[src/rtl/adc_cap_sequencer.sv]
// Capture sequencer: fires ADC buffer capture requests under a channel mask, one channel at a time
// or all together, and checks each buffer starts and finishes within bounded times.
module adc_cap_sequencer #(
    parameter int unsigned NCHAN         = 4,
    parameter int unsigned CAP_HOLD      = 4,
    parameter int unsigned START_TIMEOUT = 16,
    parameter int unsigned DONE_TIMEOUT  = 4096
) (
    input  logic             clk_i,
    input  logic             rst_i,
    input  logic             start_i,
    input  logic             abort_i,
    input  logic             mode_i,
    input  logic [NCHAN-1:0] chan_mask_i,
    input  logic [NCHAN-1:0] done_i,
    output logic [NCHAN-1:0] capture_o,
    output logic             busy_o,
    output logic             complete_o,
    output logic             error_o,
    output logic [3:0]       err_chan_o,
    output logic [3:0]       cur_chan_o
);

    localparam int unsigned TW = $clog2(DONE_TIMEOUT + 1);
    localparam int unsigned HW = $clog2(CAP_HOLD + 1);

    localparam logic [TW-1:0] StartLim = TW'(START_TIMEOUT);
    localparam logic [TW-1:0] DoneLim  = TW'(DONE_TIMEOUT);
    localparam logic [HW-1:0] HoldLast = HW'(CAP_HOLD - 1);

    typedef enum logic [2:0] {
        StIdle,
        StArm,
        StWaitStart,
        StWaitDone,
        StNext,
        StFinish
    } state_e;

    state_e           state_q, state_d;
    logic [NCHAN-1:0] mask_q, mask_d;
    logic [NCHAN-1:0] active_q, active_d;
    logic             mode_q, mode_d;
    logic [HW-1:0]    hold_q, hold_d;
    logic [TW-1:0]    timer_q, timer_d;
    logic [3:0]       cur_q, cur_d;
    logic             error_q, error_d;
    logic [3:0]       err_chan_q, err_chan_d;
    logic [NCHAN-1:0] capture_q;
    logic             busy_q;
    logic             complete_q;
    logic [NCHAN-1:0] remain;

    function automatic logic [3:0] low_idx(input logic [NCHAN-1:0] v);
        logic [3:0] idx;
        idx = 4'd0;
        for (int i = int'(NCHAN) - 1; i >= 0; i--) begin
            if (v[i]) idx = 4'(i);
        end
        return idx;
    endfunction

    function automatic logic [NCHAN-1:0] low_onehot(input logic [NCHAN-1:0] v);
        logic [NCHAN-1:0] oh;
        logic             found;
        oh    = '0;
        found = 1'b0;
        for (int i = 0; i < int'(NCHAN); i++) begin
            if (v[i] && !found) begin
                oh[i] = 1'b1;
                found = 1'b1;
            end
        end
        return oh;
    endfunction

    always_comb begin
        state_d    = state_q;
        mask_d     = mask_q;
        active_d   = active_q;
        mode_d     = mode_q;
        hold_d     = hold_q;
        timer_d    = (timer_q == DoneLim) ? timer_q : timer_q + TW'(1);
        cur_d      = cur_q;
        error_d    = error_q;
        err_chan_d = err_chan_q;
        remain     = mask_q & ~active_q;

        if (abort_i) begin
            // Abort also swallows a start arriving in the same IDLE cycle.
            state_d = StIdle;
        end else begin
            unique case (state_q)
                StIdle: begin
                    if (start_i) begin
                        mask_d     = chan_mask_i;
                        mode_d     = mode_i;
                        error_d    = 1'b0;
                        err_chan_d = 4'd0;
                        hold_d     = '0;
                        if (chan_mask_i == '0) begin
                            // Empty run passes through NEXT, which finds nothing left.
                            active_d = '0;
                            cur_d    = 4'd0;
                            state_d  = StNext;
                        end else if (mode_i) begin
                            active_d = chan_mask_i;
                            cur_d    = 4'd0;
                            state_d  = StArm;
                        end else begin
                            active_d = low_onehot(chan_mask_i);
                            cur_d    = low_idx(chan_mask_i);
                            state_d  = StArm;
                        end
                    end
                end
                StArm: begin
                    if (hold_q == HoldLast) begin
                        timer_d = '0;
                        state_d = StWaitStart;
                    end else begin
                        hold_d = hold_q + HW'(1);
                    end
                end
                StWaitStart: begin
                    if ((active_q & done_i) == '0) begin
                        timer_d = '0;
                        state_d = StWaitDone;
                    end else if (timer_q >= StartLim) begin
                        error_d    = 1'b1;
                        err_chan_d = low_idx(active_q & done_i);
                        state_d    = StNext;
                    end
                end
                StWaitDone: begin
                    if ((active_q & ~done_i) == '0) begin
                        state_d = StNext;
                    end else if (timer_q >= DoneLim) begin
                        error_d    = 1'b1;
                        err_chan_d = low_idx(active_q & ~done_i);
                        state_d    = StNext;
                    end
                end
                StNext: begin
                    // A timeout lands here too, so the remaining channels are skipped.
                    if (error_q || mode_q || (remain == '0)) begin
                        state_d = StFinish;
                    end else begin
                        mask_d   = remain;
                        active_d = low_onehot(remain);
                        cur_d    = low_idx(remain);
                        hold_d   = '0;
                        state_d  = StArm;
                    end
                end
                StFinish: begin
                    state_d = StIdle;
                end
                default: begin
                    state_d = StIdle;
                end
            endcase
        end
    end

    always_ff @(posedge clk_i) begin
        if (rst_i) begin
            state_q    <= StIdle;
            mask_q     <= '0;
            active_q   <= '0;
            mode_q     <= 1'b0;
            hold_q     <= '0;
            timer_q    <= '0;
            cur_q      <= 4'd0;
            error_q    <= 1'b0;
            err_chan_q <= 4'd0;
            capture_q  <= '0;
            busy_q     <= 1'b0;
            complete_q <= 1'b0;
        end else begin
            state_q    <= state_d;
            mask_q     <= mask_d;
            active_q   <= active_d;
            mode_q     <= mode_d;
            hold_q     <= hold_d;
            timer_q    <= timer_d;
            cur_q      <= cur_d;
            error_q    <= error_d;
            err_chan_q <= err_chan_d;
            capture_q  <= (state_d == StArm) ? active_d : '0;
            busy_q     <= (state_d != StIdle);
            complete_q <= (state_d == StFinish);
        end
    end

    assign capture_o  = capture_q;
    assign busy_o     = busy_q;
    assign complete_o = complete_q;
    assign error_o    = error_q;
    assign err_chan_o = err_chan_q;
    assign cur_chan_o = cur_q;

endmodule
[config.mk]
export PLATFORM = ihp-sg13g2
export DESIGN_NAME = adc_cap_sequencer
export DESIGN_NICKNAME = d
export VERILOG_FILES = /design/src/rtl/adc_cap_sequencer.sv
export SDC_FILE = /design/constraint.sdc
export NUM_CORES = 1
export LEC_CHECK = 0
export BUFFER_PORTS_ARGS = -buffer_cell sg13g2_buf_4
export CAP_MARGIN = 20
export CORE_MARGIN = 20
export CORE_UTILIZATION = 53
export DETAILED_ROUTE_END_ITERATION = 16
export PLACE_DENSITY = 0.82
export SLEW_MARGIN = 40
export SYNTH_ARGS = -nofsm -noshare
export SYNTH_HDL_FRONTEND = slang
export SYNTH_SLANG_ARGS = --single-unit
[constraint.sdc]
create_clock -name clk_i -period 1.1 [get_ports clk_i]
set_input_delay 0.11 -clock clk_i [delete_from_list [all_inputs] [get_ports clk_i]]
set_output_delay 0.11 -clock clk_i [all_outputs]
set_load 0.01 [all_outputs]
==> reports/qor.yml, run 1 <==
ys.warnings.count: 1
fin_util: 0.796
required_ps: 1200
power.density_nw_per_um2: 507
rrSetupSlack_ps: -200
tapCellCount: 0
syn2layout_area_growth_pct: 41.4
gr-total-overflow: 0
finalCritPeriodShare: 1.18
drv_fanout: 0
synth_seq_cells: 39
grt_max_degree: 9
avgSynthCellArea_um2: 15.3
place_hpwl_um: 6630
skew_ps: 6.47
clock_power_share: 0.214
drt-metal2-wl_um: 4440
arrival_ps: 1400
whs_path_depth: 2
fin_cells: 440
ys_top_cells_by_count: "dfrbpq_1, nor2_1, nand2_1, nand2b_1, a21oi_1"
clkSlewWorstSetupHoldPaths_ps: 50
synth_area_um2: 4110
reg2reg_to: "capture_o[0]"
ios: 28
maxSlewViolCount: 0
grt_use_total: 0.0798
seq_area_frac_synth: 0.465
cts_sinks: 39
dr.pass1.iters: 4
routed_wirelength_um: 9540
run_status: "complete, but fails checks"
start_util: 0.563
r2r-start: "active_q[2]"
holdPathEnd: "mask_q[0]"
synth_top_area_frac: 0.465
ys.flop_type: "dfrbpq_1"
drt-vias-per-instance: 5.70
fp.dieArea_um2: 16400
sequentialPowerShare: 0.673
max_slew_margin: 0.897
grt_pass1_wl_um: 14500
num_rows: 22
grt_pass1_vias: 2518
hold_viol_final: 0
cts_tree: "done"
antenna_cells: 0
cts_buffer_depth: 2
rsz0062_at_grt: "yes"
drv_cap: 0
yosys.cell_types.count: 33
violations: "negative setup slack"
period_needed_ps: 1300
clock-root-buffer: "buf_4"
drive_gt1_frac: 0.209
fmax_mhz: 770
cell_internal_pwr_mw: 2.43
yosysMostFrequentCell: "dfrbpq_1"
hp-start: "rst_i"
insertion_delay_ps: 230
core_area_um2: 7300
critPathCaptureType: "flip-flop"
path_class: "flip-flop to flip-flop"
min_path_type: "primary input to flip-flop"
leakagePower_nw: 133
worstRegToRegCells: 9
numCtsBuffers: 9
synth_top_cell_by_area: "dfrbpq_1"
p_sw_uw: 522
die_w_um: 128
crit_fanout: 4
htree_levels: 3
start_kind: "flip-flop"
p_sw_frac: 0.177
worst_slack_ps: -199
io_buffer_count: 23
route.metal3.wl_um: 4210
die_y_um: 128
drcViolationCount: 0
comb_power_share: 0.113
antenna_left: 0
nets: 454
vdd.ir_drop.worst_v: 0.00356
ys_top_cells_by_area: "dfrbpq_1, nor2_1, nand2b_1"
routedWlPerCell_um: 21.7
syn_inst: 268
tightest_slew_ps: 257
dr_wl_metal4_um: 864
gp_congestion: 0.503
final-setup-viol-count: 33
grt_antenna_before_repair: 0
via_count: 2507
placed_cells: 404
drt_iter0_drc: 159
layer usage:
metal / share of wire / global-route usage
Metal3: 0.44 / 0.131
Metal4: 0.091 / 0.000873
Metal5: 0.0023 / 0
Metal2: 0.47 / 0.195
power by group through the flow:
stage	registers, mW	clock network, mW	logic, mW
2_1_floorplan	2.01	0	0.150
3_3_place_gp	2.00	0	0.277
3_5_place_dp	2.01	0	0.281
4_1_cts	1.98	0.646	0.306
5_1_grt	1.99	0.702	0.361
6_report	1.99	0.631	0.332
sequential cells by signal (all words and copies together), names as in the netlist:
register    count
cur_chan_o      2
timer_q        13
mode_q          1
state_q         3
complete_o      1
err_chan_o      2
mask_q          4
capture_o       4
busy_o          1
active_q        4
hold_q          3
error_o         1
placed cells by master (no fill, tap or decap), types with 3 or more instances in the layout:
master	netlist	layout
a22oi_1	6	6
nand4_1	9	9
nand2_1	20	18
and4_1	5	5
o21ai_1	13	13
a21o_1	5	5
buf_4	2	34
nor3_1	10	7
a21oi_1	15	11
dfrbpq_1	39	32
xnor2_1	5	5
tiehi	1	39
tielo	1	4
nand3_1	9	9
nor4_2	0	3
buf_1	7	90
a21oi_2	2	6
nor3_2	0	3
xor2_1	8	8
nor2_1	33	21
nor2_2	2	14
and2_1	8	6
inv_1	12	13
dfrbpq_2	0	7
buf_2	1	13
buf_8	2	5
nor2b_1	11	11
nand2b_1	18	16
or2_1	4	4
a221oi_1	8	8
logic make-up after synthesis:
family,count (synthesis),share of synthesized area
AOI/OAI and AO/OA,49,0.128
xor gates and xnor gates,13,0.0459
buffers and inverters,24,0.0490
DFF,39,0.465
muxes,1,0.00441
other,2,0.00353
and+or+nand+nor,140,0.304
critical path, stage by stage (launching register included):
cell	delay [ps]
dfrbpq_2	210
buf_1	80
a22oi_1	100
and2_1	130
o21ai_1	80
a221oi_1	130
buf_2	130
nand4_1	130
buf_2	120
nor2_1	70
repair_timing:
item,4_1_cts,5_1_grt
setup buffers,20,6
hold endpoints to repair,0,0
hold buffers,0,0
pin swaps,25,26
resized for setup,30,18
endpoints found under the setup margin,37,39
area by class of cell:
cell class / count / area [um^2]
Tie cell: 43 / 312
Clock buffer: 9 / 131
Timing Repair Buffer: 133 / 1250
Multi-Input combinational cell: 203 / 2130
Inverter: 12 / 65.3
Fill cell: 297 / 1490
Sequential cell: 39 / 1920
Clock inverter: 1 / 5.44
worst max-delay path by stage:
| stage | startpoint | to | slack (ps) | cells past startpoint |
|---|---|---|---|---|
| finish | active_q[2] | capture_o[0] | -200 | 9 |
| global route | active_q[2] | busy_o | -280 | 9 |
| CTS | active_q[0] | capture_o[2] | -90 | 6 |
| detailed placement | state_q[0] | capture_o[0] | -150 | 6 |
| global placement | active_q[0] | err_chan_o[1] | -80 | 8 |
| floorplan | state_q[1] | active_q[0] | 0.4 | 8 |
through the flow:
stage	area [um^2]	hold WS (ps)	TNS [ps]	worst slack (ps)	power (mW)
6_report	5820	25.8	-2910	-199	2.95
5_1_grt	5820	14.9	-6040	-279	3.05
4_1_cts	5660	17.8	-850	-86.7	2.94
3_5_place_dp	5270	265	-1730	-153	2.29
3_3_place_gp	5270	266	-1040	-84.1	2.28
2_1_floorplan	4410	196	0	0.392	2.16
Power figures use the tool's default switching activity.
==> run 2: changes to the inputs <==
--- a/config.mk
+++ b/config.mk
@@ -10,6 +10,7 @@
 export CORE_MARGIN = 20
 export CORE_UTILIZATION = 53
 export DETAILED_ROUTE_END_ITERATION = 16
+export HOLD_SLACK_MARGIN = 0.12
 export PLACE_DENSITY = 0.82
 export SLEW_MARGIN = 40
 export SYNTH_ARGS = -nofsm -noshare
==> run 2 against run 1 <==
Net effect:
- the run still ends with negative setup slack unresolved
- clock-buffer cell count unchanged
- combinational power increased by 4%
- core utilization increased by 1.1 points
- sequential share of layout area decreased by 0.44 points
- non-clock buffer count increased by 4
- clock power about the same
- design area increased by 1.3%
- fmax decreased by 0.91%
- clock skew increased by 0.72 ps
- worst setup slack got worse by 12 ps
- routed wire length increased by 2.0%
- critical path type unchanged
- highest routed layer unchanged
==> reports/qor.yml, run 2 (same netlist as run 1, synthesis figures left out) <==
run_status: "complete, but fails checks"
hold_viol_final: 0  # unchanged
final-setup-viol-count: 36  # +9.1%
numCtsBuffers: 9  # unchanged
drcViolationCount: 0  # unchanged
grt_pass1_vias: 2531  # +0.52%
start_kind: "flip-flop"
drv_fanout: 0  # unchanged
max_slew_margin: 0.907  # +0.00958
vdd.ir_drop.worst_v: 0.00353  # -0.80%
drive_gt1_frac: 0.212  # +0.00262
skew_ps: 7.19  # +0.722 ps
min_path_type: "primary input to flip-flop"
htree_levels: 3  # unchanged
dr_wl_metal4_um: 730  # -16%
layout_commonest_cell: "buf_1"
leakagePower_nw: 131  # -1.6%
insertion_delay_ps: 230  # about the same
tapCellCount: 0  # unchanged
final_cell_mix: "buf_1, tiehi, buf_4"
holdPathEnd: "cur_chan_o[1]"
tns_ps: -3330  # -420 ps
holdWs_ps: 163  # +137 ps
routed_wirelength_um: 9720  # +2.0%
whs_path_depth: 4  # +2
power.density_nw_per_um2: 502  # -0.93%
drv_cap: 0  # unchanged
grt_pass1_wl_um: 14600  # +0.50%
syn2layout_area_growth_pct: 43.3
drt-metal2-wl_um: 4720  # +6.4%
antenna_left: 0  # unchanged
maxSlewViolCount: 0  # unchanged
grt_use_total: 0.0801  # +0.000315
period_needed_ps: 1310  # +11.9 ps
fp.dieArea_um2: 16400  # unchanged
clock-root-buffer: "buf_4"
critPathCaptureType: "flip-flop"
dr.pass1.iters: 4  # unchanged
reg2reg_to: "capture_o[0]"
antenna_cells: 0  # unchanged
cts_sinks: 39  # unchanged
routedWlPerCell_um: 21.9  # +1.0%
drt_iter0_drc: 144  # -9.4%
gp_congestion: 0.503  # unchanged
fin_util: 0.807  # +0.0107
hp-start: "mode_i"
fmax_mhz: 763  # -0.91%
gr-total-overflow: 0  # unchanged
required_ps: 1210  # about the same
crit_fanout: 4  # unchanged
tightest_slew_ps: 233  # -24.0 ps
core_area_um2: 7300  # unchanged
worst_slack_ps: -211  # -11.9 ps
io_buffer_count: 23  # unchanged
r2r-start: "active_q[2]"
die_w_um: 128  # unchanged
via_count: 2565  # +2.3%
violations: "negative setup slack"
cts_buffer_depth: 2  # unchanged
num_rows: 22  # unchanged
finalCritPeriodShare: 1.19  # +0.0108
die_y_um: 128  # unchanged
place_hpwl_um: 6630  # unchanged
route.metal3.wl_um: 4220  # +0.14%
start_util: 0.563  # unchanged
crit_path_start: "active_q[2]"
worstRegToRegCells: 9  # unchanged
largest_reg_flops: 13  # unchanged
cts_tree: "done"
ios: 28  # unchanged
top_register: "timer_q"
rsz0062_at_grt: "yes"
nets: 458  # +0.88%
clkSlewWorstSetupHoldPaths_ps: 50  # about the same
path_class: "flip-flop to flip-flop"
rrSetupSlack_ps: -210  # about the same
arrival_ps: 1420  # +20 ps
grt_antenna_before_repair: 0  # unchanged
n_fill_cell: 286  # -3.7%
grt_max_degree: 9  # unchanged
drt-vias-per-instance: 5.78  # +1.4%
## run 2: per-layer routing
layer | up-vias | track usage | share of wire
Metal2 | 1160 | 0.196 | 0.49
Metal3 | 132 | 0.132 | 0.43
Metal4 | 4 | 0.000873 | 0.075
Metal5 | - | 0 | 0.0053
Metal1 | 1269 | - | -
## run 2: worst max-delay path: stages, from the launching register on
cell      delay [ps]
dfrbpq_2         220
buf_8             80
nand2b_1         100
nand4_1          120
o21ai_1           90
a221oi_1         140
buf_2            120
nand4_1          130
buf_2            120
nor2_1            60
## run 2: layout make-up
type / instances / area [um^2] / share of cell area
clock buffers: 9 / 131 / 0.0222
clock inverters: 1 / 5.44 / 0.000924
inverters: 12 / 65.3 / 0.0111
multi-input cells: 203 / 2140 / 0.363
flip-flops and latches: 39 / 1920 / 0.326
tie cells: 43 / 312 / 0.0530
repair buffers: 137 / 1320 / 0.224
## run 2: worst max-delay path by stage
| stage | end | slack, ps |
|---|---|---|
| after floorplan | active_q[0] | 0.4 |
| after global placement | err_chan_o[1] | -80 |
| after detailed placement | capture_o[0] | -150 |
| after CTS | capture_o[2] | -90 |
| after global routing | busy_o | -320 |
| final | capture_o[0] | -210 |
## run 2: report_power, final
part	total (mW)	internal (mW)	switching, mW
sequential	1.99	1.97	0.0193
clock	0.629	0.303	0.327
combinational	0.345	0.165	0.180
total	2.96	2.43	0.526
## run 2: metrics by stage
stage               power [mW]  std cells  cell area (um^2)  setup WS [ps]
global route              3.06        444              5890           -321
floorplan                 2.16        309              4410          0.392
detailed placement        2.29        404              5270           -153
finish                    2.96        444              5890           -211
CTS                       2.94        437              5710          -86.7
global placement          2.28        404              5270          -84.1
## run 2: repair_timing
item,4_1_cts,5_1_grt
hold endpoints to repair,4,0
gates resized for setup,30,21
setup buffers,20,7
hold buffers,3,0
setup endpoints to repair,37,39
pin swaps,25,27
